## src/rtl/sdram_refr_ctrl_if.sv

```systemverilog
// Refresh-engine bus: arbiter handshake, command/address toward the command mux, and status.
// master = refresh engine, slave = arbiter / command mux side.
interface sdram_refr_ctrl_if #(
    parameter int ADDR_W = 12,
    parameter int PEND_W = 3
) ();
    logic              refr_en;
    logic              refr_req;
    logic              refr_urgent;
    logic              refr_end;
    logic [3:0]        refr_cmd;
    logic [ADDR_W-1:0] refr_addr;
    logic [PEND_W-1:0] refr_pend;
    logic              refr_ovf;

    modport master (
        input  refr_en,
        output refr_req, refr_urgent, refr_end, refr_cmd, refr_addr, refr_pend, refr_ovf
    );

    modport slave (
        output refr_en,
        input  refr_req, refr_urgent, refr_end, refr_cmd, refr_addr, refr_pend, refr_ovf
    );
endinterface

```

## src/rtl/sdram_refr_ctrl.sv

```systemverilog
// SDRAM auto-refresh engine: interval credit generator with postponement queue,
// and a PRE-ALL + AREF_NUM x AREF sequencer run on arbiter grant.
//
// state    | meaning
// ---------+---------------------------------------------------------
// IDLE     | NOP; waits for refr_en while credits are pending
// PRE      | PRECHARGE-ALL issued this cycle
// WAIT_RP  | NOP for T_RP-1 cycles
// AREF     | AUTO-REFRESH issued this cycle
// WAIT_RFC | NOP for T_RFC-1 cycles, then next AREF or DONE
// DONE     | NOP, refr_end pulse, one credit consumed
module sdram_refr_ctrl #(
    parameter int REFR_INTERVAL = 750,
    parameter int T_RP          = 2,
    parameter int T_RFC         = 7,
    parameter int AREF_NUM      = 2,
    parameter int MAX_PEND      = 4,
    parameter int URG_THR       = 3,
    parameter int ADDR_W        = 12
) (
    input  logic          sys_clk,
    input  logic          sys_rst_n,
    sdram_refr_ctrl_if.master bus
);
    localparam int PEND_W = $clog2(MAX_PEND + 1);
    localparam int CNT_W  = (REFR_INTERVAL > 1) ? $clog2(REFR_INTERVAL) : 1;
    localparam int WT_MAX = (T_RP > T_RFC) ? T_RP : T_RFC;
    localparam int WT_W   = (WT_MAX > 1) ? $clog2(WT_MAX) : 1;
    localparam int AC_W   = (AREF_NUM > 1) ? $clog2(AREF_NUM) : 1;

    localparam logic [3:0] CMD_NOP  = 4'b0111;
    localparam logic [3:0] CMD_PRE  = 4'b0010;
    localparam logic [3:0] CMD_AREF = 4'b0001;

    localparam logic [CNT_W-1:0]  CNT_LAST = CNT_W'(REFR_INTERVAL - 1);
    localparam logic [WT_W-1:0]   RP_LOAD  = (T_RP > 1)  ? WT_W'(T_RP - 2)  : '0;
    localparam logic [WT_W-1:0]   RFC_LOAD = (T_RFC > 1) ? WT_W'(T_RFC - 2) : '0;
    localparam logic [AC_W-1:0]   AC_LAST  = AC_W'(AREF_NUM - 1);
    localparam logic [PEND_W-1:0] PEND_MAX = PEND_W'(MAX_PEND);
    localparam logic [PEND_W-1:0] PEND_URG = PEND_W'(URG_THR);

    typedef enum logic [2:0] {
        S_IDLE,
        S_PRE,
        S_WAIT_RP,
        S_AREF,
        S_WAIT_RFC,
        S_DONE
    } state_t;

    state_t            state, state_nxt;
    logic [WT_W-1:0]   wait_cnt, wait_nxt;
    logic [AC_W-1:0]   aref_cnt, aref_nxt;
    logic [3:0]        cmd_q, cmd_nxt;
    logic              end_q, end_nxt;
    logic [CNT_W-1:0]  cnt;
    logic [PEND_W-1:0] pend;
    logic              ovf;
    logic              tick;
    logic              done;

    assign tick = (cnt == CNT_LAST);
    assign done = (state == S_DONE);

    always_comb begin
        state_nxt = state;
        wait_nxt  = wait_cnt;
        aref_nxt  = aref_cnt;
        case (state)
            S_IDLE: begin
                aref_nxt = '0;
                if (bus.refr_en && (pend != '0))
                    state_nxt = S_PRE;
            end
            S_PRE: begin
                if (T_RP == 1) begin
                    state_nxt = S_AREF;
                end else begin
                    state_nxt = S_WAIT_RP;
                    wait_nxt  = RP_LOAD;
                end
            end
            S_WAIT_RP: begin
                if (wait_cnt == '0)
                    state_nxt = S_AREF;
                else
                    wait_nxt = wait_cnt - WT_W'(1);
            end
            S_AREF: begin
                if (T_RFC > 1) begin
                    state_nxt = S_WAIT_RFC;
                    wait_nxt  = RFC_LOAD;
                end else if (aref_cnt < AC_LAST) begin
                    state_nxt = S_AREF;
                    aref_nxt  = aref_cnt + AC_W'(1);
                end else begin
                    state_nxt = S_DONE;
                end
            end
            S_WAIT_RFC: begin
                if (wait_cnt != '0) begin
                    wait_nxt = wait_cnt - WT_W'(1);
                end else if (aref_cnt < AC_LAST) begin
                    state_nxt = S_AREF;
                    aref_nxt  = aref_cnt + AC_W'(1);
                end else begin
                    state_nxt = S_DONE;
                end
            end
            S_DONE:  state_nxt = S_IDLE;
            default: state_nxt = S_IDLE;
        endcase
    end

    // Command and end pulse are registered from the next state so they line up with state occupancy.
    always_comb begin
        cmd_nxt = CMD_NOP;
        if (state_nxt == S_PRE)
            cmd_nxt = CMD_PRE;
        else if (state_nxt == S_AREF)
            cmd_nxt = CMD_AREF;
        end_nxt = (state_nxt == S_DONE);
    end

    always_ff @(posedge sys_clk or negedge sys_rst_n) begin
        if (!sys_rst_n) begin
            state    <= S_IDLE;
            wait_cnt <= '0;
            aref_cnt <= '0;
            cmd_q    <= CMD_NOP;
            end_q    <= 1'b0;
        end else begin
            state    <= state_nxt;
            wait_cnt <= wait_nxt;
            aref_cnt <= aref_nxt;
            cmd_q    <= cmd_nxt;
            end_q    <= end_nxt;
        end
    end

    always_ff @(posedge sys_clk or negedge sys_rst_n) begin
        if (!sys_rst_n)
            cnt <= '0;
        else if (tick)
            cnt <= '0;
        else
            cnt <= cnt + CNT_W'(1);
    end

    // A credit arriving in the same cycle as a completion cancels out.
    always_ff @(posedge sys_clk or negedge sys_rst_n) begin
        if (!sys_rst_n) begin
            pend <= '0;
            ovf  <= 1'b0;
        end else if (tick && !done) begin
            if (pend == PEND_MAX)
                ovf <= 1'b1;
            else
                pend <= pend + PEND_W'(1);
        end else if (done && !tick) begin
            pend <= pend - PEND_W'(1);
        end
    end

    assign bus.refr_cmd    = cmd_q;
    assign bus.refr_end    = end_q;
    assign bus.refr_req    = (state == S_IDLE) && (pend != '0);
    assign bus.refr_urgent = (pend >= PEND_URG);
    assign bus.refr_pend   = pend;
    assign bus.refr_ovf    = ovf;
    assign bus.refr_addr   = ADDR_W'(11'h400);
endmodule

```

## src/flat_wrapper.sv

```systemverilog
// flat-port wrapper written by rule: the top's interface ports become plain ports
module sdram_refr_ctrl_flat 
#(
    parameter int REFR_INTERVAL = 750,
    parameter int T_RP          = 2,
    parameter int T_RFC         = 7,
    parameter int AREF_NUM      = 2,
    parameter int MAX_PEND      = 4,
    parameter int URG_THR       = 3,
    parameter int ADDR_W        = 12
)
  (sys_clk, sys_rst_n, bus_refr_en, bus_refr_req, bus_refr_urgent, bus_refr_end, bus_refr_cmd, bus_refr_addr, bus_refr_pend, bus_refr_ovf);
  sdram_refr_ctrl_if #(.ADDR_W(ADDR_W), .PEND_W(3)) bus_i ();
  input  logic sys_clk;
  input  logic sys_rst_n;
  input wire logic [$bits(bus_i.refr_en)-1:0] bus_refr_en;
  output wire logic [$bits(bus_i.refr_req)-1:0] bus_refr_req;
  output wire logic [$bits(bus_i.refr_urgent)-1:0] bus_refr_urgent;
  output wire logic [$bits(bus_i.refr_end)-1:0] bus_refr_end;
  output wire logic [$bits(bus_i.refr_cmd)-1:0] bus_refr_cmd;
  output wire logic [$bits(bus_i.refr_addr)-1:0] bus_refr_addr;
  output wire logic [$bits(bus_i.refr_pend)-1:0] bus_refr_pend;
  output wire logic [$bits(bus_i.refr_ovf)-1:0] bus_refr_ovf;
  assign bus_i.refr_en = bus_refr_en;
  assign bus_refr_req = bus_i.refr_req;
  assign bus_refr_urgent = bus_i.refr_urgent;
  assign bus_refr_end = bus_i.refr_end;
  assign bus_refr_cmd = bus_i.refr_cmd;
  assign bus_refr_addr = bus_i.refr_addr;
  assign bus_refr_pend = bus_i.refr_pend;
  assign bus_refr_ovf = bus_i.refr_ovf;
  sdram_refr_ctrl #(.REFR_INTERVAL(REFR_INTERVAL), .T_RP(T_RP), .T_RFC(T_RFC), .AREF_NUM(AREF_NUM), .MAX_PEND(MAX_PEND), .URG_THR(URG_THR), .ADDR_W(ADDR_W)) u_core (.sys_clk(sys_clk), .sys_rst_n(sys_rst_n), .bus(bus_i));
endmodule
```

## config.mk

```make
export PLATFORM = asap7
export DESIGN_NAME = sdram_refr_ctrl_flat
export DESIGN_NICKNAME = d
export VERILOG_FILES = /design/src/rtl/sdram_refr_ctrl_if.sv /design/src/rtl/sdram_refr_ctrl.sv /design/src/flat_wrapper.sv
export SDC_FILE = /design/constraint.sdc
export NUM_CORES = 1
export LEC_CHECK = 0
export BUFFER_PORTS_ARGS = -buffer_cell BUFx3_ASAP7_75t_R
export CAP_MARGIN = 30
export CORE_ASPECT_RATIO = 1.75
export CORE_MARGIN = 1
export CORE_UTILIZATION = 40
export CORNER = BC
export CTS_BUF_LIST = BUFx8_ASAP7_75t_R
export DETAILED_ROUTE_END_ITERATION = 8
export HOLD_SLACK_MARGIN = 6.0
export SYNTH_ARGS = -nofsm -noshare
export SYNTH_HDL_FRONTEND = slang
export SYNTH_SLANG_ARGS = --single-unit
```

## constraint.sdc

```tcl
# times in ps, capacitances in fF
create_clock -name sys_clk -period 200 [get_ports sys_clk]
set_clock_uncertainty 15 [all_clocks]
set_input_delay 40 -clock sys_clk [delete_from_list [all_inputs] [get_ports sys_clk]]
set_output_delay 40 -clock sys_clk [all_outputs]
set_load 3 [all_outputs]
```

# == After elaboration in Yosys (flattened, before gate mapping) ==
# Cells that the tools add are included.
# op_classes
addsub,5
n_lt_le_gt_ge,2
eq_ne,15
muxes,17
reduce_logical,17
# ops
operator,n
3-bit two-way mux,10
3-bit one-hot mux with 5 select lines,1
3-bit == test (second input constant),4
3-bit one-hot mux with 4 select lines,1
10-bit by 1-bit adder with 10-bit output (second input constant),1
10-bit == test (second input constant),1
10-bit two-way mux,1
3-bit by 2-bit == test with 1-bit output (second input constant),3
3-bit by 1-bit == test with 1-bit output (second input constant),2
3-bit zero test,2
2-bit inequality test (second input constant),3
3-bit AND reduction,2
3-bit nonzero test,2
3-bit by 1-bit subtractor with 3-bit output (second input constant),2
1-bit logical AND,4
4-bit two-way mux,1
2-bit by 1-bit inequality test with 1-bit output (second input constant),2
2-bit AND reduction,2
2-bit nonzero test,2
4-bit nonzero test,1
3-bit by 1-bit adder with 3-bit output (second input constant),1
3-bit by 2-bit greater-or-equal comparator with 1-bit output (second input constant),1
1-bit zero test,2
1-bit two-way mux,2
other kinds (3),3
# word_totals
register_bits,26
wordCells,64

# == Longest topological paths before layout ==
# Gate-level depths: netlist of run 1.
# logic_depth
depth_word,7
ltp_mapped,9

# == Worst setup path after synthesis of run 1 ==
# Ideal clock, no wire load.
# synth_path
path_type,reg2reg
from,register u_core.cnt[0]
to,register u_core.pend[2] (netlist: u_core.bus.refr_pend[2])
setup_time_ps,5.9
t_arrival_ps,208.6
slack_ps,-29.5
path_stages_with_launch,10
path_buffers,1
path_cell_list,DFFASRHQNx1 BUFx6f NOR3x1 AND4x1 AND3x1 INVx1 FAx1 INVx1 OR3x1 OA211x2
# synth_via
elab_chain_len,5
# synth_rtl
element,line_no,text
from (decl),sdram_refr_ctrl.sv:56,logic [CNT_W-1:0] cnt;
from (signal assigned),sdram_refr_ctrl.sv:147,cnt <= cnt + CNT_W'(1);
10-bit == test (*),sdram_refr_ctrl.sv:62,assign tick = (cnt == CNT_LAST);
1-bit zero test,sdram_refr_ctrl.sv:160,end else if (done && !tick) begin
1-bit logical AND,sdram_refr_ctrl.sv:160,
2-bit nonzero test (no line),n/a,
2-bit AND reduction (no line),n/a,
to (signal assigned),sdram_refr_ctrl.sv:159,pend <= pend + PEND_W'(1);
to (signal assigned),sdram_refr_ctrl.sv:161,pend <= pend - PEND_W'(1);
to (decl),sdram_refr_ctrl.sv:57,logic [PEND_W-1:0] pend;
# Mark *: on every way between the ends. The rest lies on a longest branch, timed or not.
# A chain may end at the register's enable or synchronous reset.

# == Worst setup path in the final report of run 1 ==
# Same ends and word-level chain as after synthesis.

==> results of run 1 <==
[repair_timing]
item,4_1_cts,5_1_grt
endpoints found under the setup margin,8,8
hold buffers,3,0
resized for setup,3,2
setup buffers,8,6
hold endpoints to repair,26,0
pin swaps,7,10
[state kept, by name, indices dropped and copies added (netlist names)]
name and count:
u_core.aref_cnt 1, u_core.bus.refr_cmd 3, u_core.bus.refr_end 1, u_core.bus.refr_ovf 1, u_core.bus.refr_pend 3, u_core.cnt 10
u_core.state 3, u_core.wait_cnt 3
[power by group through the flow]
stage / Combinational [W] / Sequential (W) / Clock [W]
floorplan: 0.0000156 / 0.000119 / 0
global placement: 0.0000151 / 0.000119 / 0
detailed placement: 0.0000151 / 0.000119 / 0
CTS: 0.0000164 / 0.000117 / 0.000131
global route: 0.0000182 / 0.000116 / 0.000136
finish: 0.0000169 / 0.000117 / 0.000130
[cells by family after synthesis]
| group | after synthesis | share of synthesized area (%) |
|---|---|---|
| fa+ha+maj | 1 | 0.994 |
| simple gates | 47 | 21.7 |
| flops | 25 | 46.1 |
| other cells | 2 | 0.426 |
| buf+inv | 45 | 12.6 |
| xor+xnor | 6 | 4.68 |
| compound gates | 26 | 13.4 |
[placed cells by master, fill, tap and decap left out, types with 2 or more instances in the layout]
cell and count:
XNOR2x2 3, XOR2x2 3, DFFASRHQNx1 25, INVx2 2, OR3x1 5, NAND2x1 10
BUFx6f 4, AND4x1 2, OR4x1 4, OR4x2 2, OA211x2 2, INVx1 25
BUFx8 3, NOR2x1 4, AO21x1 10, AND2x2 4, AO32x1 5, TIELOx1 12
BUFx2 3, OAI21x1 5, AND3x1 12, TIEHIx1 26, BUFx3 41, AOI21x1 2
[worst max path at each step]
stage	depth (start not counted)	slack, ps	to	start
after floorplan	9	-28	u_core.bus.refr_pend[2]	u_core.cnt[0]
after global placement	8	-20	u_core.bus.refr_pend[2]	u_core.cnt[2]
after detailed placement	8	-24	u_core.bus.refr_pend[2]	u_core.cnt[2]
after CTS	8	-25	u_core.bus.refr_pend[2]	u_core.cnt[2]
after global routing	8	-32	u_core.bus.refr_pend[2]	u_core.cnt[0]
final	8	-26	u_core.bus.refr_pend[2]	u_core.cnt[0]
[metrics by stage]
stage          hold WS [ps]  utilization [%]  instance area, µm²
2_1_floorplan        -0.792                -                22.1
6_report               5.84             56.4                27.7
4_1_cts                7.08             55.2                27.1
3_3_place_gp           31.3             51.7                25.4
5_1_grt                7.12             56.4                27.7
3_5_place_dp           31.4             51.7                25.4
[synthesized netlist by cell type (all sizes together)]
library cell / n / area, µm²
NAND2: 11 / 0.962
INV: 26 / 1.14
NOR3: 1 / 0.160
OR4: 6 / 0.642
AO21: 11 / 0.977
OAI21: 5 / 0.583
OAI22: 1 / 0.146
AND4: 2 / 0.204
XOR2: 3 / 0.481
XNOR2: 3 / 0.481
TIEHI: 1 / 0.0437
OR2: 1 / 0.175
NOR2: 4 / 0.350
DFFASRHQN: 25 / 9.48
FA: 1 / 0.204
BUF: 19 / 1.46
AO32: 5 / 0.583
OA211: 2 / 0.233
AND2: 4 / 0.350
AND3: 12 / 1.05
TIELO: 1 / 0.0437
AOI21: 2 / 0.233
OR3: 6 / 0.569
[worst reg2reg max path, stage delays in order (launching register included)]
cell and delay, ps:
DFFASRHQNx1 47, NOR3x1 12, AND4x1 28, AND3x1 25, INVx2 8, FAx1 24
INVx1 16, OR3x1 22, OA211x2 25
[metal layers]
layer	track usage (%)	share of wire, %	vias to the layer above	routed length (µm)
M7	0	0	-	0
M6	0	0	0	0
M5	1.59	2.9	0	11
M4	0.946	3.4	22	13
M3	14.7	63	56	241
M2	8.81	30	822	116
M1	-	-	580	-
[final cells by class]
| cell class | instances | area share, % |
|---|---|---|
| clock inverter | 1 | 0.211 |
| timing repair buffer | 48 | 15.9 |
| inverter | 26 | 4.16 |
| clock buffer | 3 | 1.90 |
| tie | 38 | 6.00 |
| sequential | 25 | 34.2 |
| tap | 68 | 7.16 |
| multi-input combinational | 80 | 30.5 |
==> results list, run 1 <==
- In this design, the largest share of critical-path delay is due to simple AND/OR/NAND/NOR gates.
- PD cells: ~9500 mW/mm²
- Failing checks: setup timing
- The synthesized netlist contains 27 unique library cells.
* Max-Cap Viols: 0
- Summed negative setup slack over all endpoints: -80.3 ps
* PortBufs: 12
* Net switching power: between 0.00007 and 0.00008 W
- Wire length of the first global-routing pass: around 630 µm
* Critical register-to-register path endpoint: u_core.bus.refr_pend[2]
* Startpoint types: register
* Nature of the critical path endpoint: register
* Total CTS buffers: 3
- Post-detailed-placement half-perimeter wirelength: 300 µm
* RSZ-0062 raised after global routing: true
- For this block, the via count after detailed routing is ~1.5k.
- Headroom to the max-slew limit came out at between 80% and 90%.
* Fillcell total: between 200 and 300
- Based on the critical path, the design can be clocked at up to ~4400 MHz.
- Clock tree synthesis found a total of 25 sinks.
- Run status: finished, violations left
* Final standard cell count with taps included and fillers excluded: ~290
- Pleak: ~18 nW
* Starting Density: between 40% and 50%
- Combined buffer and inverter count along the critical path: 2
* Internal power consumption: around 0.00019 W
- Number of levels in the clock H-tree: 1
- After layout, the design draws a total of 0.000263 W.
* Number of hold violations in the final report: 0
- The detail route stage leaves a number of antenna-violating nets equal to 0.
- The cell sitting at the root of the clock tree is a BUFx8.
* Final count of pins violating max slew: 0
* DRC violations left: 0
- The detailed router finished its first iteration with 29 violations.
- Along the worst path, the maximum fanout reaches 3.
- For this run, the number of Yosys warnings is 1.
- Logic pwr share: between 6 and 7%
- Number of standard cells after synthesis: between 150 and 200
- Number of top-level pins: 26
* Final min period: ~230 ps
- Including well taps, the total number of placed cells is approximately 270.
* Remaining Overflow, GRT: 0
- Register area share after synthesis: roughly 46%
- For the worst setup path, the data required time is ~220 ps.
- Entering global routing, the biggest net connects 26 pins.
- In this run switching power makes up 28.4% of total power.
- Hold crit path type: in2async
- For this design, the slowest cell found on the critical path is DFFASRHQNx1.
* Type of the worst setup path: reg2reg
- For the pin with the worst max-slew slack, the measured transition is around 60 ps.
* Overall global routing resource usage: under 10%
* Via count of the first global-routing pass: ~1.5k
- Endpoint arrival time on the critical path: roughly 240 ps
- Max stage delay on crit path: ~47 ps
* Cells along the critical path: NOR3x1 -> AND4x1 -> AND3x1 -> INVx2 -> FAx1 -> INVx1 -> OR3x1 -> OA211x2
- Timing analysis after detailed placement gives a worst setup slack of -23.8 ps.
- Area used by multi-input combinational logic: roughly 8.4 µm²
- Buffers from clock root to sink, at most: 2
- Die width: 7.42 µm
- In this run, flip-flops and latches consume 44.3% of the power.
* Net count, final: roughly 230
- Area of the mapped netlist: approximately 20 µm²
- The final critical path takes up 113% of the cycle.
- Clock slew seen by the registers of the worst setup and hold paths: around 13 ps
* Startpoint of the lowest-slack register-to-register path: u_core.cnt[0]
* Post-synthesis register bit count: 25
* Clock insertion delay at the later pin of the skew report: 35 ps
- Share of final-layout standard cells stronger than drive strength 1: approximately a third
* Worst vdd rail ir drop: between 5000 and 6000 µV
- The congestion estimate from routability-driven global placement came to approximately 0.49.
- After detailed routing, the total wire length is between 300 and 400 µm.
- The repair_antennas step left the layout with diodes totalling 0.
- The clock network accounts for about half of the total power.
- Setup violations remaining at the end of the flow were counted as 8.
* Area of the die: 85.1 µm²
- Placeable core region: ~49 µm²
- After detailed routing, the average wire length per cell comes to around 1.3 µm.
- From synthesis to final layout, the design area changed by 34.8%.
- Measured in cells, the most critical reg-to-reg path has a length of 8.
- Setup slack on the critical path of the routed design comes to -26.3 ps.
- Average via count per standard cell: 5.12
- Before antenna repair, the detailed router went through 2 iterations.
* Cell row count: 34
* TritonCTS clock tree: done
* Height of the die: 11.5 µm
- Mapped Avg Cell Area: ~0.14 µm²
- Worst R2R Setup Slack: -26 ps
- In the final layout, flip-flops and latches occupy ~9.5 µm².
No activity file was read; power rests on OpenSTA's default activity.
==> inputs of run 2 (changes only) <==
SETUP_SLACK_MARGIN = 10.0   (was not set)
==> run 2 against run 1 <==
The flow still finishes with violations (setup timing). First-iteration DRC count is 17% lower. Combinational power barely moved. Critical path depth is the same. Count of clock-buffer cells in the layout is the same. Core utilization increased by 0.33 points. Fmax is 0.25% higher. Die area is the same. Total power about the same. Cell count increased by 0.35%. Non-clock buffer count grew 1. Critical path type unchanged. Critical endpoint unchanged. Highest routed layer unchanged.
==> results list, run 2 (synthesized netlist as in run 1, its figures left out) <==
- Die width: 7.42 µm (unchanged)
- The placer's final routability congestion estimate is 0.490 (unchanged).
- Clock group share of total power: 49.3% (about the same)
* Number of detailed-routing iterations run before antenna repair: 2 (unchanged)
- The area taken by flip-flops and latches is 9.48 µm² (unchanged).
- Sinks on the clock net: 25 (unchanged)
- DR vias: 1497 (+1.1%)
* Max Fanout on Critical Path: 3 (unchanged)
- Fillcell total: 285 (-1.4%)
* Final min period: 226 ps (-0.571 ps)
- The total overflow reported by the global router is 0 (unchanged).
- Wire length after detailed routing: 388 µm (+1.6%)
* Max-Cap Viols: 0 (unchanged)
* Run status: finished, violations left
- The setup path with the least slack is of type reg2reg.
* Max stage delay on crit path: 47 ps (about the same)
* Net switching power: 0.0000747 W (-0.10%)
- Net count, final: 227 (+0.44%)
- The wire length on M3 was 248 µm (+2.9%).
- Area of the die: 85.1 µm² (unchanged)
- The internal power consumption came to 0.000188 W (about the same).
- Worst setup margin: -25.8 ps (+0.571 ps)
* Cell row count: 34 (unchanged)
- The combined area of the multi-input logic cells is 8.46 µm² (+0.17%).
- Starting Density: 41.9% (unchanged)
* Sequential fraction of design power: 44.3% (about the same)
- The highest layer touched by signal routing is M5.
- Largest net degree at the start of global routing: 26 (unchanged)
- The number of buffers and inverters on the critical path is 2 (unchanged).
- Walking the worst path, the cells encountered are NOR3x1 -> AND4x1 -> AND3x1 -> INVx2 -> FAx1 -> INVx1 -> OR3x1 -> OA211x2.
- Worst max-slew margin expressed relative to the limit: 81.3% (+0.090 points)
- # diodes: 0 (unchanged)
* Layout Cell Area excl Fill: 27.8 µm² (+0.58%)
- Via count of the first global-routing pass: 1466 (+0.34%)
* Endpoint arrival time on the critical path: 242 ps (about the same)
* Final count of negative-setup-slack endpoints: 8 (unchanged)
- The data required time of the worst path came to 216 ps (about the same).
- Switching part of the total: 28.4% (about the same)
- Number of top-level pins: 26 (unchanged)
- The worst slack after detailed placement came to -23.8 ps (unchanged).
- TritonCTS built the clock tree.
- The per-cell routed wire length came to 1.34 µm (+1.2%).
* Startpoint types: register
- On the critical path the largest part of the delay comes from simple AND/OR/NAND/NOR gates.
- CTS placed an instance of BUFx8 at the clock tree root.
* Leading cell type in the layout, fill and taps excluded: BUFx3
* Height of the die: 11.5 µm (unchanged)
- More flip-flops sit in one register than any other, and that register is u_core.cnt.
- Post-detailed-placement half-perimeter wirelength: 300 µm (unchanged)
* Largest register FFs: 10 (unchanged)
* DRC violations left: 0 (unchanged)
- Worst R2R Setup Slack: -26 ps (about the same)
- Hold crit path type: in2async
- Crit path max-delay cell type: DFFASRHQNx1
- The static leakage is 17.9 nW (+1.2%).
- The detailed router's first-iteration violation count came to 24 (-17%).
* Fmax achieved: 4430 MHz (+0.25%)
- The post-placement cell area was 25.4 µm² (unchanged).
* Share of final-layout standard cells stronger than drive strength 1: 34.2% (+2.1 points)
* Worst vdd rail ir drop: 5490 µV (-0.23%)
- Summed negative setup slack over all endpoints: -83.1 ps (-2.84 ps)
- The total M4 wirelength after detailed routing is 14 µm (+7.7%).
- The remaining antenna violation count after routing is 0 (unchanged).
* Wire length on M2: 114 µm (-1.7%)
- The part of the total power dissipated in combinational logic was 6.4% (about the same).
- The startpoint identified for the worst register-to-register timing path is u_core.cnt[0].
- RSZ-0062 raised after global routing: true
* Failing checks: setup timing
* Average via count per standard cell: 5.16 (+0.80%)
- The slew of the pin with the lowest slew margin was 59.9 ps (-0.287 ps).
- PortBufs: 12 (unchanged)
- Overall global routing resource usage: 5.53% (+0.0082 points)
* Highest-count cells in the layout ignoring fill and taps: BUFx3, TIEHIx1, DFFASRHQNx1
- STA classifies the critical path endpoint as a register.
- Clock slew seen by the registers of the worst setup and hold paths: 13 ps (about the same)
- The number of buffers inserted during clock tree synthesis is 3 (unchanged).
- The count of final hold-check violations is 0 (unchanged).
* Clock insertion delay at the later pin of the skew report: 35 ps (about the same)
- PD cells: 9450 mW/mm² (-0.61%)
- Number of levels in the clock H-tree: 1 (unchanged)
- The post-route fraction of the period consumed by the critical path was 113% (-0.29 points).
* Placeable core region: 49.1 µm² (unchanged)
* Wire length of the first global-routing pass: 631 µm (+0.16%)
* Buffers from clock root to sink, at most: 2 (unchanged)
- Tracing the worst setup path back leads to its startpoint at u_core.cnt[0].
- From synthesis to final layout, the design area changed by 35.6%.
- Final count of pins violating max slew: 0 (unchanged)
==> run 2: cell count changes in the layout (fill, tap and decap cells not counted), sizes merged <==
| cell | before | now |
|---|---|---|
| BUF | 51 | 52 |
==> run 2: through the flow <==
stage	cells	hold slack, ps	total power, W	utilization, %
2_1_floorplan	188	-0.792	0.000135	-
5_1_grt	290	7.12	0.000270	56.7
6_report	290	5.91	0.000263	56.7
3_3_place_gp	268	31.3	0.000135	51.7
3_5_place_dp	268	31.4	0.000135	51.7
4_1_cts	284	7.08	0.000263	55.5
==> run 2: cell type report <==
cell class	count	area share, %
clock buffers	3	1.88
flip-flops and latches	25	34.0
inverters	26	4.35
repair buffers	49	16.1
multi-input cells	80	30.4
clock inverters	1	0.209
well taps	68	7.12
tie cells	38	5.97
==> run 2: repair_timing <==
action                     in CTS  in global routing
hold buffers                    3                  0
pin swaps                       7                 13
setup buffers                   9                  7
hold endpoints to repair       26                  0
setup endpoints to repair       9                 12
resized for setup               7                  5
==> run 2: final timing paths <==
check,end,cells after the start
hold reg to reg,u_core.bus.refr_ovf,2
setup reg to reg,u_core.bus.refr_pend[2],8
setup / recovery,u_core.bus.refr_pend[2],8
min in group sys_clk,u_core.bus.refr_cmd[0],4
hold / removal,u_core.bus.refr_pend[2],2
max in group asynchronous,u_core.bus.refr_cmd[2],2
==> run 2: power groups by stage <==
stage | registers, W | logic, W | clock network [W]
floorplan | 0.000119 | 0.0000156 | 0
global placement | 0.000119 | 0.0000151 | 0
detailed placement | 0.000119 | 0.0000151 | 0
CTS | 0.000117 | 0.0000164 | 0.000131
global route | 0.000116 | 0.0000182 | 0.000136
finish | 0.000117 | 0.0000169 | 0.000130
==> run 2: metal layers <==
metal  track usage (%)  vias to the layer above
M1                   -                      582
M5                1.59                        0
M2                8.81                      829
M4               0.946                       24
M7                   0                        -
M3                14.7                       62
M6                   0                        0
==> inputs of run 3 (changes only) <==
ABC_AREA = 1   (was not set)
==> run 3 against run 2 <==
The flow still finishes with violations (setup timing). Die area increased by 5.2%. Critical path depth increased by 1. Non-clock buffer count shrank 3. Combinational power rose to 29 times the previous value. Cell count rose by 4.8%. Synthesized cell count up 7.2%. Fmax grew 3.3%. Critical endpoint unchanged. Largest cell class is now multi-input gates. Highest routed layer unchanged.
==> results list, run 3 <==
- Run status: finished, violations left
- Failing checks: setup timing
* Fmax achieved: 4580 MHz (+3.3%)
- The largest buffer count on any clock path was 2 (unchanged).
- Number of top-level pins: 26 (unchanged)
- The setup violation total in the final timing report is 5 (-3).
- Cell row count: 35 (+2.9%)
- Startpoint types: register
* DR vias: 1448 (-3.3%)
- The total overflow reported by the global router is 0 (unchanged).
- Top cell type by total area after synthesis: DFFASRHQNx1
- Endpoint arrival time on the critical path: 225 ps (-16 ps)
* PortBufs: 12 (unchanged)
* Area of the mapped netlist: 21.9 µm² (+6.7%)
- Share of Yosys cell area claimed by the top area cell type: 43.2% (-2.9 points)
- Type of the worst setup path: reg2reg
- Net count, final: 239 (+5.3%)
- Post-detailed-placement half-perimeter wirelength: 310 µm (+3.3%)
* Area of the die: 89.6 µm² (+5.2%)
- The overall die height is 11.8 µm (+2.7%).
- Final Total Pwr: 0.000848 W (+220%)
- TritonCTS clock tree: done
- The placer's final routability congestion estimate came to 0.520 (+6.3%).
- The normalized max-slew margin came to 80.4% (-0.86 points).
- Ys flop type: DFFASRHQNx1
- Cell types with the largest area share after synthesis: DFFASRHQNx1, INVx1, AO21x1
- The max-slew violation count was 0 (unchanged).
* Instance count after placement with tap cells included: 285 (+6.3%)
* Clock slew seen by the registers of the worst setup and hold paths: 13 ps (about the same)
* Starting Density: 41.7% (-0.14 points)
- The detailed router's first-iteration violation count came to 16 (-33%).
* Number of levels in the clock H-tree: 1 (unchanged)
* Post-synthesis async set-or-reset flop share: 100% (unchanged)
- Most common cell in the synthesized netlist: INVx1
- The worst setup path is captured at a register.
- The number of distinct library cells after synthesis was 31 (+15%).
- The area taken by flip-flops and latches is 9.48 µm² (unchanged).
* Pleak: 18.3 nW (+2.2%)
- The total detailed-routing wirelength came to 387 µm (-0.26%).
* Mapped Avg Cell Area: 0.135 µm² (-0.46%)
* Area used by multi-input combinational logic: 9.94 µm² (+18%)
- Antenna viol nets, final: 0 (unchanged)
- The total global-route track usage came to 5.50% (-0.029 points).
- Share of final-layout standard cells stronger than drive strength 1: 43.6% (+9.4 points)
* Hold crit path type: in2async
- Final standard cell count with taps included and fillers excluded: 304 (+4.8%)
- The number of vias per cell after detailed routing came to 4.76 (-7.7%).
- More flip-flops sit in one register than any other, and that register is u_core.cnt.
* Number of hold violations in the final report: 0 (unchanged)
* Die width: 7.60 µm (+2.4%)
- The cell count after synthesis came to 163 (+7.2%).
- Most frequent cells after synthesis: INVx1, DFFASRHQNx1, BUFx2
- The source-to-sink clock delay at the later pin of the worst-skew pair was 35 ps (about the same).
* Largest register FFs: 10 (unchanged)
- Clock tree root buffer cell: BUFx8
- The global-route wire length before repair came to 640 µm (+1.4%).
* Register area share after synthesis: 43.2% (-2.9 points)
- The number of sinks on the clock net came to 25 (unchanged).
* P&R area growth vs syn: 36.0%
- The detailed-router iteration count before antenna repair came to 4 (+2).
* # diodes: 0 (unchanged)
- Final cycle utilization of the critical path: 109% (-3.6 points)
- Post-synthesis register bit count: 25 (unchanged)
- Fillcell total: 297 (+4.2%)
* Synth warnings: 1 (unchanged)
- Max-Cap Viols: 0 (unchanged)
- The number of global-route vias before repair was 1505 (+2.7%).
* Routed wire length per instance: 1.27 µm (-4.9%)
- The slew of the pin with the lowest slew margin is 62.7 ps (+2.74 ps).
- The number of buffers inserted during clock tree synthesis was 3 (unchanged).
* Max Fanout on Critical Path: 2 (-1)
* Worst setup margin: -18.6 ps (+7.22 ps)
* RSZ-0062 raised after global routing: true
* DRC violations left: 0 (unchanged)
- Final min period: 219 ps (-7.22 ps)
* Highest-count cells in the layout ignoring fill and taps: BUFx3, TIEHIx1, DFFASRHQNx1
- The data required time of the worst path is 206 ps (-9 ps).
* Worst vdd rail ir drop: 16600 µV (+200%)
* Placeable core region: 52.6 µm² (+7.1%)
* Largest net degree at the start of global routing: 26 (unchanged)
- PD cells: 28400 mW/mm² (+200%)
- Leading cell type in the layout, fill and taps excluded: BUFx3
==> run 3: repair_timing <==
item                                    CTS  global route
pin swaps                                18            15
hold endpoints to repair                 26             0
setup buffers                             6             9
hold buffers                              2             0
resized for setup                        15            14
endpoints found under the setup margin   12            16
cloned                                    0             0
==> run 3: cells by family after synthesis <==
group,count (synthesis),synth area share (%)
flops,25,43.2
buf+inv,50,13.2
simple gates,58,28.7
fa+ha+maj,1,0.931
other cells,2,0.399
xor+xnor,5,3.66
compound gates,22,9.97
==> run 3: report_power, final <==
| part | internal [W] | leakage, nW | switching, W |
|---|---|---|---|
| combinational | 0.000240 | 14.9 | 0.000246 |
| clock | 0.0000699 | 0.489 | 0.0000607 |
| sequential | 0.000204 | 2.83 | 0.0000268 |
| total | 0.000515 | 18.3 | 0.000333 |
==> run 3: through the flow <==
| stage | worst slack, ps | cell area [µm²] | hold slack, ps | utilization (%) | TNS [ps] |
|---|---|---|---|---|---|
| 2_1_floorplan | -23.4 | 23.5 | -0.792 | - | -34.8 |
| 3_3_place_gp | -12.1 | 27.0 | 31.5 | 51.4 | -13.6 |
| 3_5_place_dp | -17.8 | 27.0 | 31.7 | 51.4 | -23.8 |
| 4_1_cts | -20.3 | 28.8 | 7.30 | 54.7 | -51.3 |
| 5_1_grt | -25.6 | 29.8 | 6.91 | 56.8 | -83.0 |
| 6_report | -18.6 | 29.8 | 6.01 | 56.8 | -43.7 |
==> run 3: worst paths after layout <==
kind	from	to	slack, ps	cells past startpoint
max	u_core.state[1]	u_core.bus.refr_pend[2]	-19	9
min	sys_rst_n	u_core.bus.refr_end	6	2
max reg2reg	u_core.state[1]	u_core.bus.refr_pend[2]	-19	9
min reg2reg	u_core.bus.refr_ovf	u_core.bus.refr_ovf	32	2
max in group asynchronous	sys_rst_n	u_core.bus.refr_cmd[2]	131	2
min in group sys_clk	bus_refr_en	u_core.bus.refr_cmd[0]	7	3
==> run 3: layout make-up <==
cell class,instances,share of cell area (%)
clock inverter,1,0.196
clock buffer,3,1.76
tie,38,5.57
inverter,35,6.16
sequential,25,31.8
multi-input combinational,86,33.3
timing repair buffer,46,14.4
tap,70,6.84
==> run 3: routing by layer <==
| layer | GRT usage [%] | up-vias | routed length [µm] |
|---|---|---|---|
| M1 | - | 590 | - |
| M2 | 9.74 | 782 | 116 |
| M3 | 13.4 | 50 | 237 |
| M4 | 0.960 | 26 | 13 |
| M5 | 2.30 | 0 | 19 |
| M6 | 0 | 0 | 0 |
| M7 | 0 | - | 0 |
==> run 3: worst max-delay path, cell delays in order, from the launching register on <==
cell,delay (ps)
DFFASRHQNx1,44
INVx1,11
OR3x2,16
INVx2,6
OR5x1,34
FAx1,24
INVx1,11
XOR2x2,26
NAND3x1,10
NAND2x2,8
